===== src/rtl/sci_uart_pkg.sv =====
// Shared definitions for the MiniS08 SCI/UART peripheral: register offsets,
// STATUS bit positions, FSM state encodings and the divisor floor.
package sci_uart_pkg;

    localparam logic [1:0] ADDR_DATA  = 2'd0;
    localparam logic [1:0] ADDR_STAT  = 2'd1;
    localparam logic [1:0] ADDR_BAUDL = 2'd2;
    localparam logic [1:0] ADDR_BAUDH = 2'd3;

    localparam int STAT_TDRE = 7;
    localparam int STAT_TC   = 6;
    localparam int STAT_RDRF = 5;
    localparam int STAT_OR   = 3;
    localparam int STAT_FE   = 1;

    localparam logic [15:0] DIV_MIN = 16'd4;

    typedef enum logic [1:0] {
        TX_IDLE  = 2'd0,
        TX_START = 2'd1,
        TX_DATA  = 2'd2,
        TX_STOP  = 2'd3
    } tx_state_t;

    typedef enum logic [1:0] {
        RX_IDLE  = 2'd0,
        RX_START = 2'd1,
        RX_DATA  = 2'd2,
        RX_STOP  = 2'd3
    } rx_state_t;

    // Divisors below the floor would leave no room for a half-bit start check.
    function automatic logic [15:0] clamp_div(input logic [15:0] d);
        return (d < DIV_MIN) ? DIV_MIN : d;
    endfunction

endpackage


===== src/rtl/sci_bitclk.sv =====
// Bit-period timer: a loadable down-counter producing a one-cycle tick at the
// end of every bit period. Restart loads a full or half period; otherwise the
// counter reloads itself from the live divisor at each tick, so a divisor
// change only lands on a bit boundary.
module sci_bitclk
    import sci_uart_pkg::*;
(
    input  logic        clk50,
    input  logic        reset,
    input  logic [15:0] div,
    input  logic        restart,
    input  logic        half,
    output logic        tick
);

    logic [15:0] div_eff;
    logic [15:0] load;
    logic [15:0] cnt;

    assign div_eff = clamp_div(div);
    assign load    = half ? {1'b0, div_eff[15:1]} : div_eff;

    // Count down one bit period, reloading on restart or when the period expires.
    always_ff @(posedge clk50 or posedge reset) begin
        if (reset)
            cnt <= '0;
        else if (restart)
            cnt <= load - 16'd1;
        else if (cnt == '0)
            cnt <= div_eff - 16'd1;
        else
            cnt <= cnt - 16'd1;
    end

    assign tick = (cnt == '0) && !restart;

endmodule


===== src/rtl/sci_uart.sv =====
// MiniS08 SCI/UART: 4-byte register window (DATA, STATUS, BAUDL, BAUDH),
// 8N1 transmitter and receiver sharing one programmable baud divisor.
module sci_uart
    import sci_uart_pkg::*;
#(
    parameter logic [15:0] DIV_RESET = 16'd5208
) (
    input  logic       clk50,
    input  logic       reset,
    input  logic [7:0] din,
    output logic [7:0] dout,
    input  logic       sel,
    input  logic [1:0] addr,
    input  logic       read,
    input  logic       write,
    input  logic       rxd,
    output logic       txd
);

    logic       wr_q, rd_q;
    logic       wr_pulse, rd_pulse, rd_clear;
    logic [7:0] tdr, rxbuf, baudl, baudh, status;
    logic       tdre, tc, rdrf, ovr, fe;

    tx_state_t  tx_state, tx_next;
    logic [7:0] tx_shift, tx_shift_next;
    logic [2:0] tx_bit, tx_bit_next;
    logic       tx_take, tx_done, tx_restart, tx_tick, txd_next;

    rx_state_t  rx_state, rx_next;
    logic [7:0] rx_shift, rx_shift_next;
    logic [2:0] rx_bit, rx_bit_next;
    logic       rx_s1, rx_s2, rx_s3;
    logic       rx_restart, rx_done, rx_tick;

    assign wr_pulse = sel && write && !wr_q;
    assign rd_pulse = sel && read && !rd_q;
    assign rd_clear = rd_pulse && (addr == ADDR_DATA);

    sci_bitclk u_txclk (
        .clk50   (clk50),
        .reset   (reset),
        .div     ({baudh, baudl}),
        .restart (tx_restart),
        .half    (1'b0),
        .tick    (tx_tick)
    );

    sci_bitclk u_rxclk (
        .clk50   (clk50),
        .reset   (reset),
        .div     ({baudh, baudl}),
        .restart (rx_restart),
        .half    (rx_restart),
        .tick    (rx_tick)
    );

    // Transmitter next state: pull TDR into the shifter and walk start/data/stop bits.
    always_comb begin
        tx_next       = tx_state;
        tx_shift_next = tx_shift;
        tx_bit_next   = tx_bit;
        tx_take       = 1'b0;
        tx_done       = 1'b0;
        tx_restart    = 1'b0;
        txd_next      = 1'b1;
        case (tx_state)
            TX_IDLE: begin
                if (!tdre) begin
                    tx_take       = 1'b1;
                    tx_restart    = 1'b1;
                    tx_shift_next = tdr;
                    tx_bit_next   = 3'd0;
                    tx_next       = TX_START;
                end
            end
            TX_START: begin
                if (tx_tick)
                    tx_next = TX_DATA;
            end
            TX_DATA: begin
                if (tx_tick) begin
                    tx_shift_next = {1'b1, tx_shift[7:1]};
                    tx_bit_next   = tx_bit + 3'd1;
                    if (tx_bit == 3'd7)
                        tx_next = TX_STOP;
                end
            end
            TX_STOP: begin
                if (tx_tick) begin
                    if (!tdre) begin
                        tx_take       = 1'b1;
                        tx_shift_next = tdr;
                        tx_bit_next   = 3'd0;
                        tx_next       = TX_START;
                    end else begin
                        tx_done = 1'b1;
                        tx_next = TX_IDLE;
                    end
                end
            end
            default: tx_next = TX_IDLE;
        endcase
        case (tx_next)
            TX_START: txd_next = 1'b0;
            TX_DATA:  txd_next = tx_shift_next[0];
            default:  txd_next = 1'b1;
        endcase
    end

    // Transmitter state and a registered txd so the pin never glitches.
    always_ff @(posedge clk50 or posedge reset) begin
        if (reset) begin
            tx_state <= TX_IDLE;
            tx_shift <= '0;
            tx_bit   <= '0;
            txd      <= 1'b1;
        end else begin
            tx_state <= tx_next;
            tx_shift <= tx_shift_next;
            tx_bit   <= tx_bit_next;
            txd      <= txd_next;
        end
    end

    // Two-flop synchronizer on rxd plus one more flop to see falling edges.
    always_ff @(posedge clk50 or posedge reset) begin
        if (reset) begin
            rx_s1 <= 1'b1;
            rx_s2 <= 1'b1;
            rx_s3 <= 1'b1;
        end else begin
            rx_s1 <= rxd;
            rx_s2 <= rx_s1;
            rx_s3 <= rx_s2;
        end
    end

    // Receiver next state: half-bit start check, then sample mid-bit each period.
    always_comb begin
        rx_next       = rx_state;
        rx_shift_next = rx_shift;
        rx_bit_next   = rx_bit;
        rx_restart    = 1'b0;
        rx_done       = 1'b0;
        case (rx_state)
            RX_IDLE: begin
                if (rx_s3 && !rx_s2) begin
                    rx_restart = 1'b1;
                    rx_next    = RX_START;
                end
            end
            RX_START: begin
                rx_bit_next = 3'd0;
                if (rx_tick)
                    rx_next = rx_s2 ? RX_IDLE : RX_DATA;
            end
            RX_DATA: begin
                if (rx_tick) begin
                    rx_shift_next = {rx_s2, rx_shift[7:1]};
                    rx_bit_next   = rx_bit + 3'd1;
                    if (rx_bit == 3'd7)
                        rx_next = RX_STOP;
                end
            end
            RX_STOP: begin
                if (rx_tick) begin
                    rx_done = 1'b1;
                    rx_next = RX_IDLE;
                end
            end
            default: rx_next = RX_IDLE;
        endcase
    end

    // Receiver state register; reset discards any partially assembled byte.
    always_ff @(posedge clk50 or posedge reset) begin
        if (reset) begin
            rx_state <= RX_IDLE;
            rx_shift <= '0;
            rx_bit   <= '0;
        end else begin
            rx_state <= rx_next;
            rx_shift <= rx_shift_next;
            rx_bit   <= rx_bit_next;
        end
    end

    // Register file: one action per CPU strobe edge; frame completion beats a same-cycle read-clear.
    always_ff @(posedge clk50 or posedge reset) begin
        if (reset) begin
            wr_q  <= 1'b0;
            rd_q  <= 1'b0;
            tdr   <= '0;
            tdre  <= 1'b1;
            tc    <= 1'b1;
            rxbuf <= '0;
            rdrf  <= 1'b0;
            ovr   <= 1'b0;
            fe    <= 1'b0;
            baudl <= DIV_RESET[7:0];
            baudh <= DIV_RESET[15:8];
        end else begin
            wr_q <= sel && write;
            rd_q <= sel && read;
            if (wr_pulse) begin
                case (addr)
                    ADDR_DATA: begin
                        if (tdre) begin
                            tdr  <= din;
                            tdre <= 1'b0;
                        end
                    end
                    ADDR_BAUDL: baudl <= din;
                    ADDR_BAUDH: baudh <= din;
                    default: ;
                endcase
            end
            if (tx_take) begin
                tdre <= 1'b1;
                tc   <= 1'b0;
            end
            if (tx_done)
                tc <= 1'b1;
            if (rd_clear) begin
                rdrf <= 1'b0;
                ovr  <= 1'b0;
                fe   <= 1'b0;
            end
            if (rx_done) begin
                if (!rdrf || rd_clear) begin
                    rxbuf <= rx_shift;
                    rdrf  <= 1'b1;
                    fe    <= !rx_s2;
                end else begin
                    ovr <= 1'b1;
                end
            end
        end
    end

    // STATUS image and the combinational read mux, zero unless selected for read.
    always_comb begin
        status            = '0;
        status[STAT_TDRE] = tdre;
        status[STAT_TC]   = tc;
        status[STAT_RDRF] = rdrf;
        status[STAT_OR]   = ovr;
        status[STAT_FE]   = fe;
        dout              = '0;
        if (sel && read) begin
            case (addr)
                ADDR_DATA:  dout = rxbuf;
                ADDR_STAT:  dout = status;
                ADDR_BAUDL: dout = baudl;
                ADDR_BAUDH: dout = baudh;
                default:    dout = '0;
            endcase
        end
    end

endmodule


===== config.mk =====
export PLATFORM = ihp-sg13g2
export DESIGN_NAME = sci_uart
export DESIGN_NICKNAME = d
export VERILOG_FILES = /design/src/rtl/sci_uart_pkg.sv /design/src/rtl/sci_bitclk.sv /design/src/rtl/sci_uart.sv
export SDC_FILE = /design/constraint.sdc
export NUM_CORES = 1
export LEC_CHECK = 0
export BUFFER_PORTS_ARGS = -buffer_cell sg13g2_buf_2
export CORE_UTILIZATION = 60
export DETAILED_ROUTE_END_ITERATION = 6
export PLACE_DENSITY = 0.9
export SYNTH_ARGS = -nofsm -noshare
export SYNTH_HDL_FRONTEND = slang
export SYNTH_SLANG_ARGS = --single-unit
export TNS_END_PERCENT = 10

===== constraint.sdc =====
create_clock -name clk50 -period 3.07 [get_ports clk50]
set_input_delay 0.4605 -clock clk50 [delete_from_list [all_inputs] [get_ports clk50]]
set_output_delay 0.4605 -clock clk50 [all_outputs]
set_load 0.01 [all_outputs]

===== ihp-sg13g2_excerpts/config.mk =====
# Excerpt of ihp-sg13g2/config.mk
# A value set with ?= is a default, which the design's own settings replace.
export DONT_USE_CELLS += \
sg13g2_lgcp_1 \
sg13g2_sighold \
sg13g2_slgcp_1 \
sg13g2_dfrbp_2
export IO_PLACER_V ?= Metal2
export IO_PLACER_H ?= Metal3
export MIN_ROUTING_LAYER    ?= Metal2
export MAX_ROUTING_LAYER    ?= Metal5

===== ihp-sg13g2_excerpts/tech.lef =====
# Excerpt of ihp-sg13g2/lef/sg13g2_tech.lef
LAYER Metal1
  TYPE ROUTING ;
  DIRECTION HORIZONTAL ;
  PITCH 0.42 ;
  WIDTH 0.16 ;
END Metal1
LAYER Metal2
  TYPE ROUTING ;
  DIRECTION VERTICAL ;
  PITCH 0.48 ;
  WIDTH 0.20 ;
END Metal2
LAYER Metal3
  TYPE ROUTING ;
  DIRECTION HORIZONTAL ;
  PITCH 0.42 ;
  WIDTH 0.20 ;
END Metal3
LAYER Metal4
  TYPE ROUTING ;
  DIRECTION VERTICAL ;
  PITCH 0.48 ;
  WIDTH 0.20 ;
END Metal4
LAYER Metal5
  TYPE ROUTING ;
  DIRECTION HORIZONTAL ;
  PITCH 0.42 ;
  WIDTH 0.20 ;
END Metal5
# Excerpt of ihp-sg13g2/lef/sg13g2_stdcell.lef
SITE CoreSite
  CLASS CORE ;
  SIZE 0.48 BY 3.78 ;
END CoreSite

===== ihp-sg13g2_excerpts/setRC.tcl =====
# Excerpt of ihp-sg13g2/setRC.tcl
# Resistance in kohm and capacitance in pF, per um of wire. Final timing uses extracted values instead.
set_layer_rc -layer Metal2 -resistance 2.53519E-03 -capacitance 1.69121E-04
set_layer_rc -layer Metal3 -resistance 1.54329E-03 -capacitance 1.82832E-04
set_layer_rc -layer Metal4 -resistance 6.31424E-04 -capacitance 1.66454E-04
set_layer_rc -layer Metal5 -resistance 6.84051E-04 -capacitance 8.57431E-05
set_wire_rc -signal -resistance 2.07259E-03 -capacitance 1.73072E-04
set_wire_rc -clock -resistance 2.48603E-03 -capacitance 1.44812E-04

===== ihp-sg13g2_excerpts/cells.lib =====
/* An excerpt, not the whole library; the values are those that the flow read. Cells: for some kinds
   of gate, the type with the most instances after synthesis of the first run. It also covers part
   of the worst setup path after layout of the first run. Some of that path's arcs have their delay
   table, with only the index points near the path's slews and loads. Where several tables fit an
   arc's edges, the slowest sets its delay; tables that set no delay on this path are left out. The
   other tables are samples, cut to their first index points. Everything else is left out. */
/* ihp-sg13g2/lib/sg13g2_stdcell_typ_1p20V_25C.lib */
library (sg13g2_stdcell_typ_1p20V_25C) {
  delay_model : table_lookup;
  capacitive_load_unit (1,pf);
  leakage_power_unit : "1pW";
  time_unit : "1ns";
  voltage_unit : "1V";
  nom_temperature : 25;
  nom_voltage : 1.2;
  operating_conditions (sg13g2_stdcell_typ_1p20V_25C) {
    process : 1;
    temperature : 25;
    voltage : 1.2;
  }
  lu_table_template (TIMING_DELAY_7x7ds1) {
    variable_1 : input_net_transition;
    variable_2 : total_output_net_capacitance;
  }
  power_lut_template (passive_POWER_7x1ds1) {
    variable_1 : input_transition_time;
  }
  cell (sg13g2_buf_1) {
    area : 7.2576;
    pin (X) {
      direction : "output";
      function : "A";
      timing () {
        related_pin : "A";
        timing_sense : positive_unate;
        timing_type : combinational;
        cell_fall (TIMING_DELAY_7x7ds1) {
          index_1 ("0.174, 0.3294");
          index_2 ("0.0234, 0.039, 0.0648, 0.108");
          values ( \
            "0.163464, 0.198522, 0.256115, 0.352066", \
            "0.194589, 0.229552, 0.287209, 0.383192" \
          );
        }
      }
    }
    pin (A) {
      direction : "input";
      capacitance : 0.00226339;
    }
  }
  cell (sg13g2_dfrbpq_1) {
    area : 48.9888;
    cell_leakage_power : 510.516;
    pin (Q) {
      direction : "output";
      function : "IQ";
      timing () {
        related_pin : "CLK";
        timing_sense : non_unate;
        timing_type : rising_edge;
        cell_fall (TIMING_DELAY_7x7ds1) {
          index_1 ("0.0186, 0.0966");
          index_2 ("0.0234, 0.039");
          values ( \
            "0.209118, 0.243731", \
            "0.246853, 0.281603" \
          );
        }
      }
    }
    pin (CLK) {
      direction : "input";
      capacitance : 0.00276968;
      internal_power () {
        rise_power (passive_POWER_7x1ds1) {
          index_1 ("0.0186, 0.0966");
          values ( \
            "0.0110468, 0.0106605" \
          );
        }
      }
    }
    pin (D) {
      direction : "input";
      capacitance : 0.00141962;
    }
    pin (RESET_B) {
      direction : "input";
      capacitance : 0.00508666;
    }
    ff (IQ,IQN) {
      clear : "RESET_B'";
      clocked_on : "CLK";
      next_state : "D";
    }
  }
  cell (sg13g2_mux2_1) {
    area : 18.144;
    cell_leakage_power : 246.339;
    pin (X) {
      direction : "output";
      function : "(!S*A0)+(S*A1)";
      timing () {
        related_pin : "S";
        timing_sense : negative_unate;
        timing_type : combinational;
        when : "(A0 * !A1)";
        cell_rise (TIMING_DELAY_7x7ds1) {
          index_1 ("0.174, 0.3294");
          index_2 ("0.001, 0.0234");
          values ( \
            "0.169573, 0.238893", \
            "0.198968, 0.268352" \
          );
        }
      }
    }
    pin (A0) {
      direction : "input";
      capacitance : 0.00278055;
    }
    pin (A1) {
      direction : "input";
      capacitance : 0.00288461;
    }
    pin (S) {
      direction : "input";
      capacitance : 0.00505031;
    }
  }
  cell (sg13g2_nand2_1) {
    area : 7.2576;
    cell_leakage_power : 81.2456;
    pin (Y) {
      direction : "output";
      function : "!(A*B)";
    }
    pin (A) {
      direction : "input";
      capacitance : 0.00288593;
    }
    pin (B) {
      direction : "input";
      capacitance : 0.00297812;
    }
  }
  cell (sg13g2_nand4_1) {
    area : 10.8864;
    pin (Y) {
      direction : "output";
      function : "!(A*B*C*D)";
      timing () {
        related_pin : "D";
        timing_sense : negative_unate;
        timing_type : combinational;
        cell_fall (TIMING_DELAY_7x7ds1) {
          index_1 ("0.174, 0.3294, 0.6408");
          index_2 ("0.001, 0.0234");
          values ( \
            "0.1265, 0.313436", \
            "0.15249, 0.354015", \
            "0.187634, 0.422377" \
          );
        }
      }
    }
    pin (A) {
      direction : "input";
      capacitance : 0.00287103;
    }
    pin (B) {
      direction : "input";
      capacitance : 0.00301034;
    }
    pin (C) {
      direction : "input";
      capacitance : 0.00302907;
    }
    pin (D) {
      direction : "input";
      capacitance : 0.00299934;
    }
  }
  cell (sg13g2_nor2_1) {
    area : 7.2576;
    cell_leakage_power : 82.9235;
    pin (Y) {
      direction : "output";
      function : "!(A+B)";
    }
    pin (A) {
      direction : "input";
      capacitance : 0.00304068;
    }
    pin (B) {
      direction : "input";
      capacitance : 0.00291906;
    }
  }
  cell (sg13g2_nor4_2) {
    area : 21.7728;
    pin (Y) {
      direction : "output";
      function : "!(A+B+C+D)";
      timing () {
        related_pin : "D";
        timing_sense : negative_unate;
        timing_type : combinational;
        cell_rise (TIMING_DELAY_7x7ds1) {
          index_1 ("0.3294, 0.6408");
          index_2 ("0.001, 0.0468, 0.078");
          values ( \
            "0.129409, 0.45039, 0.636735", \
            "0.166101, 0.55329, 0.753328" \
          );
        }
      }
    }
    pin (A) {
      direction : "input";
      capacitance : 0.00575888;
    }
    pin (B) {
      direction : "input";
      capacitance : 0.00571716;
    }
    pin (C) {
      direction : "input";
      capacitance : 0.00567206;
    }
    pin (D) {
      direction : "input";
      capacitance : 0.00553397;
    }
  }
  cell (sg13g2_o21ai_1) {
    area : 9.072;
    cell_leakage_power : 126.64;
    pin (Y) {
      direction : "output";
      function : "!((A1+A2)*B1)";
    }
    pin (A1) {
      direction : "input";
      capacitance : 0.00337155;
    }
    pin (A2) {
      direction : "input";
      capacitance : 0.0033406;
    }
    pin (B1) {
      direction : "input";
      capacitance : 0.00320963;
    }
  }
}

Use of the excerpt's cells after synthesis of the first run --
Cells by type:
- dfrbpq_1 | number 101, total area 4947.9 um^2
- o21ai_1 | number 53, total area 480.8 um^2
- nand2_1 | number 52, total area 377.4 um^2
- mux2_1 | number 42, total area 762.0 um^2
- nor2_1 | number 39, total area 283.0 um^2
- buf_1 | number 35, total area 254.0 um^2
- nand4_1 | number 8, total area 87.1 um^2
- nor4_2 | number 3, total area 65.3 um^2
- types not in the excerpt (23) | number 283, total area 2973.3 um^2
- total | number 616, total area 10230.9 um^2

Slew, load and delay along the final worst setup path of the first run --
With extracted wires. A load is pins plus wire; the timer also models wire resistance, so a delay can differ from the table's value at that load.
Launch: path type register -> register, clock arrival at the launching flip-flop 0.3353 ns
Arcs:
- dfrbpq_1 | pins CLK->Q, edges rise->fall, wire delay to the input 0.0000 ns, slew at the input 0.0355 ns, fanout 5, load capacitance 0.0263 pF, arc delay 0.2236 ns
- nor4_2 | pins A->Y, edges fall->rise, wire delay to the input 0.0004 ns, slew at the input 0.0864 ns, fanout 5, load capacitance 0.0186 pF, arc delay 0.2390 ns
- nand4_1 | pins B->Y, edges rise->fall, wire delay to the input 0.0001 ns, slew at the input 0.2089 ns, fanout 7, load capacitance 0.0317 pF, arc delay 0.3898 ns
- nor4_2 | pins D->Y, edges fall->rise, wire delay to the input 0.0005 ns, slew at the input 0.3733 ns, fanout 4, load capacitance 0.0229 pF, arc delay 0.2923 ns
- nand4_1 | pins D->Y, edges rise->fall, wire delay to the input 0.0002 ns, slew at the input 0.2780 ns, fanout 2, load capacitance 0.0126 pF, arc delay 0.2459 ns
- buf_1 | pins A->X, edges fall->fall, wire delay to the input 0.0001 ns, slew at the input 0.1806 ns, fanout 8, load capacitance 0.0594 pF, arc delay 0.2444 ns
- mux2_1 | pins S->X, edges fall->rise, wire delay to the input 0.0012 ns, slew at the input 0.1884 ns, fanout 1, load capacitance 0.0040 pF, arc delay 0.1817 ns
End of the path: arrival time 2.1546 ns, data required time 3.2908 ns, path slack 1.1362 ns

==> qor.csv, run 1 <==
metric,value,unit
Antenna Cells,0,
Tcrit/Tclk final,62.99,%
"Cell Area, Synth",10230,µm²
# IOs,25,
core footprint,16720,µm²
H-tree levels,4,
Final nets,672,
max-fanout violation count,1,
failing checks,fanout limit,
Final ANT Viol Nets,0,
"top cells by area, synth","dfrbpq_1 48%, mux2_1 7.4%, o21ai_1 4.7%",
GRT Metal4 Usage,0.5732,%
"Reg clk slew, reported paths",40,ps
cts repair resizes,0,
Synth area leader,dfrbpq_1,
worst min path class,flip-flop to flip-flop,
routing usage on Metal2,24.85,%
vias per inst,7.245,
final hold vios,0,
Worst Max-Slew Pin Slew,396.6,ps
Yosys cell types,31,
design area,10840,µm²
"critical path fanouts, max",8,
gpl congestion,0.5494,
Max Root-Sink Buffers,2,
max_cap viols,0,
final hold slack,208.7,ps
CP Launch Type,flip-flop,
initial antenna violation count,0,
CTS root buf,buf_4,
Worst setup EP type,flip-flop,
#FFs+latches synth,101,
global-route wire length before repair,29890,µm
total wire length,18310,µm
Final HPWL DP,13970,µm
share of cells above drive strength 1,7.068,%
Iteration-0 DRC Markers,466,
PnR Total Power,3.567,mW
hold_sp,rx_s1,
Worst Skew,6.263,ps
mean post-synth cell area,16.61,µm²
Yosys Warn Count,1,
Fin Setup TNS,0,ps
via count,4818,
Tot GR Track Use,9.445,%
hold_buf cts,0,
CP required,3290,ps
status,"finished, violations left",
WL per Instance,27.53,µm
Die Ht,165.6,µm
"Setup Fix Bufs, Post-CTS",0,
Tapcell Cnt,0,
Worst EP arrival,2150,ps
DIE AREA,27420,µm²
clk sinks,101,
Worst slew margin,84.18,%
PortBufs,24,
setup violators final,0,
top-area cell type share of the netlist area,48.36,%
syn_nets,632,
crit path from,u_rxclk.cnt[0],
Final Max Slew Viols,0,
Rows,34,
worst IR drop on VDD,4.507,mV
Inserted Clock Buffers,17,
Starting Density,61.20,%
Max Freq,517.1,MHz
Synth Instances,616,
Top Usage Layer GRT,Metal2,
"Clk Latency, worst-skew pair",340,ps
vias in the first global route,4698,
RSZ-0062 raised after global routing,false,
Leak,439.5,nW
Metal3 Use GR,13.67,%
residual overflow from global routing,0,
CTS tree,built,
Die Wd,165.6,µm
pwr dens,329.0,nW/µm²
register area share after synthesis,48.36,%
P&R area growth vs syn,5.977,%
largest net degree at the start of global routing,17,
Area after DPL,10390,µm²
Period minus WS final,1934,ps
CP Class,flip-flop to flip-flop,
DRC viols,0,
Pre-antenna DRT Iters,5,
Worst R2R Start,u_rxclk.cnt[0],
## cell type report
cell class | instances | area (µm²)
flip-flops and latches | 101 | 4948
clock buffers | 17 | 391.9
multi-input cells | 440 | 4746
fillers | 754 | 5875
repair buffers | 71 | 560.7
inverters | 25 | 136.1
clock inverters | 11 | 59.88
## through the flow
| stage | worst slack (ps) | utilization (%) | cells |
|---|---|---|---|
| 3_5_place_dp | 1155 | 62.16 | 637 |
| 2_1_floorplan | 663.2 | - | 616 |
| 4_1_cts | 1146 | 64.86 | 665 |
| 3_3_place_gp | 1298 | 62.16 | 637 |
| 6_report | 1136 | 64.86 | 665 |
| 5_1_grt | 948.4 | 64.86 | 665 |
## cell families (layout without fill, tap and decap cells)
group                  after synthesis  after routing  synth area share [%]
XOR/XNOR                            23             23                 3.263
multiplexers                        47             47                 9.311
AND/OR/NAND/NOR                    252            252                 22.49
flip-flops                         101            101                 48.36
buffers and inverters               75            124                 5.249
AO/OA/AOI/OAI                      118            118                 11.33
## placed cells by master (no fill, tap or decap), types with 14 or more instances in the layout
master    count
nand2b_1     17
nand2_1      52
nor3_1       29
inv_1        36
nor2_1       39
mux2_1       42
buf_2        25
nor2b_1      19
buf_1        46
a21oi_1      36
o21ai_1      53
xnor2_1      15
buf_8        16
dfrbpq_1    101
nor4_1       15
nand3_1      25
a22oi_1      14
## per-layer routing
metal / share of wire, % / routed length, µm
Metal5: 0.13 / 23
Metal2: 51 / 9253
Metal3: 42 / 7613
Metal4: 7.7 / 1418
## cells in the mapped netlist
cell,count
nor3_1,29
or3_1,3
nand3b_1,2
and4_1,1
nand2b_1,17
xnor2_1,15
nor4_1,15
nor2_1,39
nor3_2,2
a21o_1,10
inv_1,25
or4_1,6
and2_1,11
mux2_1,42
o21ai_1,53
buf_2,13
nor2b_1,19
xor2_1,8
buf_4,2
a221oi_1,5
a21oi_1,36
or2_1,12
dfrbpq_1,101
and3_1,8
a22oi_1,14
nand3_1,25
nand4_1,8
buf_1,35
mux4_1,5
nand2_1,52
nor4_2,3
## sequential cells by signal (all words and copies together), names as in the netlist, 2 cells and up
| register | cells |
|---|---|
| u_txclk.cnt | 16 |
| baudh | 8 |
| rx_bit | 3 |
| rxbuf | 8 |
| tx_bit | 3 |
| tx_shift | 8 |
| tdr | 8 |
| baudl | 8 |
| tx_state | 2 |
| u_rxclk.cnt | 16 |
| rx_state | 2 |
| rx_shift | 8 |
## worst max-delay path: stages, from the launching register on
cell and delay (ps):
dfrbpq_1 220, nor4_2 240, nand4_1 390, nor4_2 290
nand4_1 250, buf_1 240, mux2_1 180
## final timing paths
check                           slack [ps]  cells after the start              end
min in group asynchronous              450                      2         baudl[3]
worst max-delay path                  1140                      6         rxbuf[2]
worst min-delay path                   210                      0            rx_s2
worst max register to register        1140                      6         rxbuf[2]
max in group asynchronous             1770                      6  u_rxclk.cnt[10]
worst min register to register         210                      0            rx_s2
## where the power goes
part | switching, mW | internal (mW)
Sequential | 0.175 | 2.11
Combinational | 0.290 | 0.258
Clock | 0.331 | 0.404
No activity file was read; power rests on OpenSTA's default activity.
==> inputs of run 2 (changes only) <==
--- a/config.mk
+++ b/config.mk
@@ -6,9 +6,9 @@
 export NUM_CORES = 1
 export LEC_CHECK = 0
 export BUFFER_PORTS_ARGS = -buffer_cell sg13g2_buf_2
-export CORE_UTILIZATION = 60
+export CORE_UTILIZATION = 55
 export DETAILED_ROUTE_END_ITERATION = 6
-export PLACE_DENSITY = 0.9
+export PLACE_DENSITY = 0.87
 export SYNTH_ARGS = -nofsm -noshare
 export SYNTH_HDL_FRONTEND = slang
 export SYNTH_SLANG_ARGS = --single-unit
==> constraint.sdc (replaced) <==
create_clock -name clk50 -period 1.65 [get_ports clk50]
set_input_delay 0.2475 -clock clk50 [delete_from_list [all_inputs] [get_ports clk50]]
set_output_delay 0.2475 -clock clk50 [all_outputs]
set_load 0.01 [all_outputs]
==> run 2 against run 1 <==
  * The flow still finishes with violations (fanout limit)
  * Sequential power rose by 86%
  * Clock power rose by 85%
  * Register-to-register slack got worse by 1000 ps
  * Non-clock buffer count grew 24
  * Routed wire length increased by 8.4%
  * Die area increased by 7.1%
  * Largest power group unchanged
==> qor.csv, run 2 (synthesis results as in run 1) <==
metric,value,unit
status,"finished, violations left",
failing checks,fanout limit,
CTS root buf,buf_4,
DRC viols,0,
biggest regs,"u_rxclk.cnt: 16 flops, u_txclk.cnt: 16 flops",
Pre-antenna DRT Iters,4,
CP Launch Type,flip-flop,
Tot GR Track Use,9.252,%
Max Root-Sink Buffers,2,
"Clk Latency, worst-skew pair",340,ps
core footprint,17970,µm²
Tcrit/Tclk final,92.74,%
PnR Total Power,6.700,mW
post-route insts no fill,689,
Antenna Cells,0,
"Reg clk slew, reported paths",40,ps
residual overflow from global routing,0,
Layout fillers,858,
worst IR drop on VDD,5.406,mV
initial antenna violation count,0,
Worst Max-Slew Pin Slew,367.6,ps
pre-CTS WS,54.74,ps
most frequent cells in the layout,"101 x dfrbpq_1, 61 x buf_1, 53 x o21ai_1",
Crit path max-delay family,simple AND/OR/NAND/NOR gates,
Placed Instances,660,
Iteration-0 DRC Markers,512,
design area,11070,µm²
Leak,502.1,nW
CTS tree,built,
total wire length,19850,µm
pwr dens,605.0,nW/µm²
max-fanout violation count,1,
global-route wire length before repair,31300,µm
"critical path, cell by cell","nor3_1, nand4_1, nor4_2, buf_1, nand3b_1, buf_2, mux2_1",
CP Class,flip-flop to flip-flop,
setup violators final,0,
Max Freq,653.5,MHz
Die Wd,171.4,µm
Starting Density,56.93,%
Final Max Slew Viols,0,
"most common cell after layout, fill and taps aside",dfrbpq_1,
largest net degree at the start of global routing,17,
Worst slew margin,85.34,%
clk sinks,101,
Final WS setup,119.8,ps
via count,5032,
"critical path fanouts, max",8,
crit-path max cell delay,240,ps
Final nets,696,
Final ANT Viol Nets,0,
slowest cell on the critical path,nand4_1,
"Setup Fix Bufs, Post-CTS",0,
Period minus WS final,1530,ps
H-tree levels,4,
P&R area growth vs syn,8.229,%
"Buf+Inv Stages, Crit Path",2,
DIE AREA,29370,µm²
gpl congestion,0.5209,
share of cells above drive strength 1,8.708,%
# IOs,25,
Final HPWL DP,14740,µm
Inserted Clock Buffers,17,
CP required,1870,ps
WL per Instance,28.81,µm
Worst Skew,12.58,ps
Rows,35,
Worst EP arrival,1750,ps
final hold vios,0,
worst min path class,primary input to flip-flop,
Area after DPL,10570,µm²
Worst setup EP type,flip-flop,
Tapcell Cnt,0,
max_cap viols,0,
vias in the first global route,4774,
PortBufs,24,
vias per inst,7.303,
Die Ht,171.4,µm
## run 2: changes by cell type in the layout (fill, tap and decap cells not counted)
cell,previous run,this run
buf_1,46,61
buf_2,25,32
nor4_1,15,13
nor4_2,3,5
and3_1,8,7
and3_2,0,1
buf_4,1,2
dlygate4sd3_1,0,1
inv_1,36,35
inv_2,0,1
nand2_1,52,51
nand2_2,0,1
## run 2: per-layer routing
| layer | GRT usage (%) | routed length [µm] |
|---|---|---|
| Metal2 | 24.25 | 10190 |
| Metal3 | 12.79 | 7713 |
| Metal4 | 1.382 | 1857 |
| Metal5 | 0 | 87 |
## run 2: worst paths after layout
path,start,to,cells after the start,slack (ps)
min reg2reg,rx_s1,rx_s2,0,200
min in group asynchronous,reset,tdr[5],2,190
max reg2reg,u_rxclk.cnt[4],rx_shift[1],7,120
max in group asynchronous,reset,u_txclk.cnt[4],5,800
max,u_rxclk.cnt[4],rx_shift[1],7,120
min,din[4],baudh[4],2,80
## run 2: area by class of cell
class / instances / area [µm²] / share of cell area (%)
clock inverter: 11 / 59.88 / 0.5407
multi-input combinational: 440 / 4772 / 43.09
sequential: 101 / 4948 / 44.68
inverter: 25 / 137.9 / 1.245
timing repair buffer: 95 / 763.9 / 6.898
clock buffer: 17 / 391.9 / 3.539
## run 2: report_power, final
group          switching [mW]  internal [mW]
Clock                   0.611          0.752
Combinational           0.599          0.502
Sequential              0.312           3.92
Total                    1.52           5.18
## run 2: metrics by stage
stage               hold WS [ps]  TNS, ps  utilization [%]
global route               57.24   -1.117            61.62
detailed placement         190.7        0            58.84
CTS                        6.257        0            61.35
global placement           186.0        0            58.80
finish                     75.96        0            61.62
floorplan                  183.6        0                -
## run 2: repair_timing
item	CTS	global route
setup endpoints to repair	0	34
gates resized for setup	0	7
endpoints found under the hold margin	0	1
hold buffers	0	1
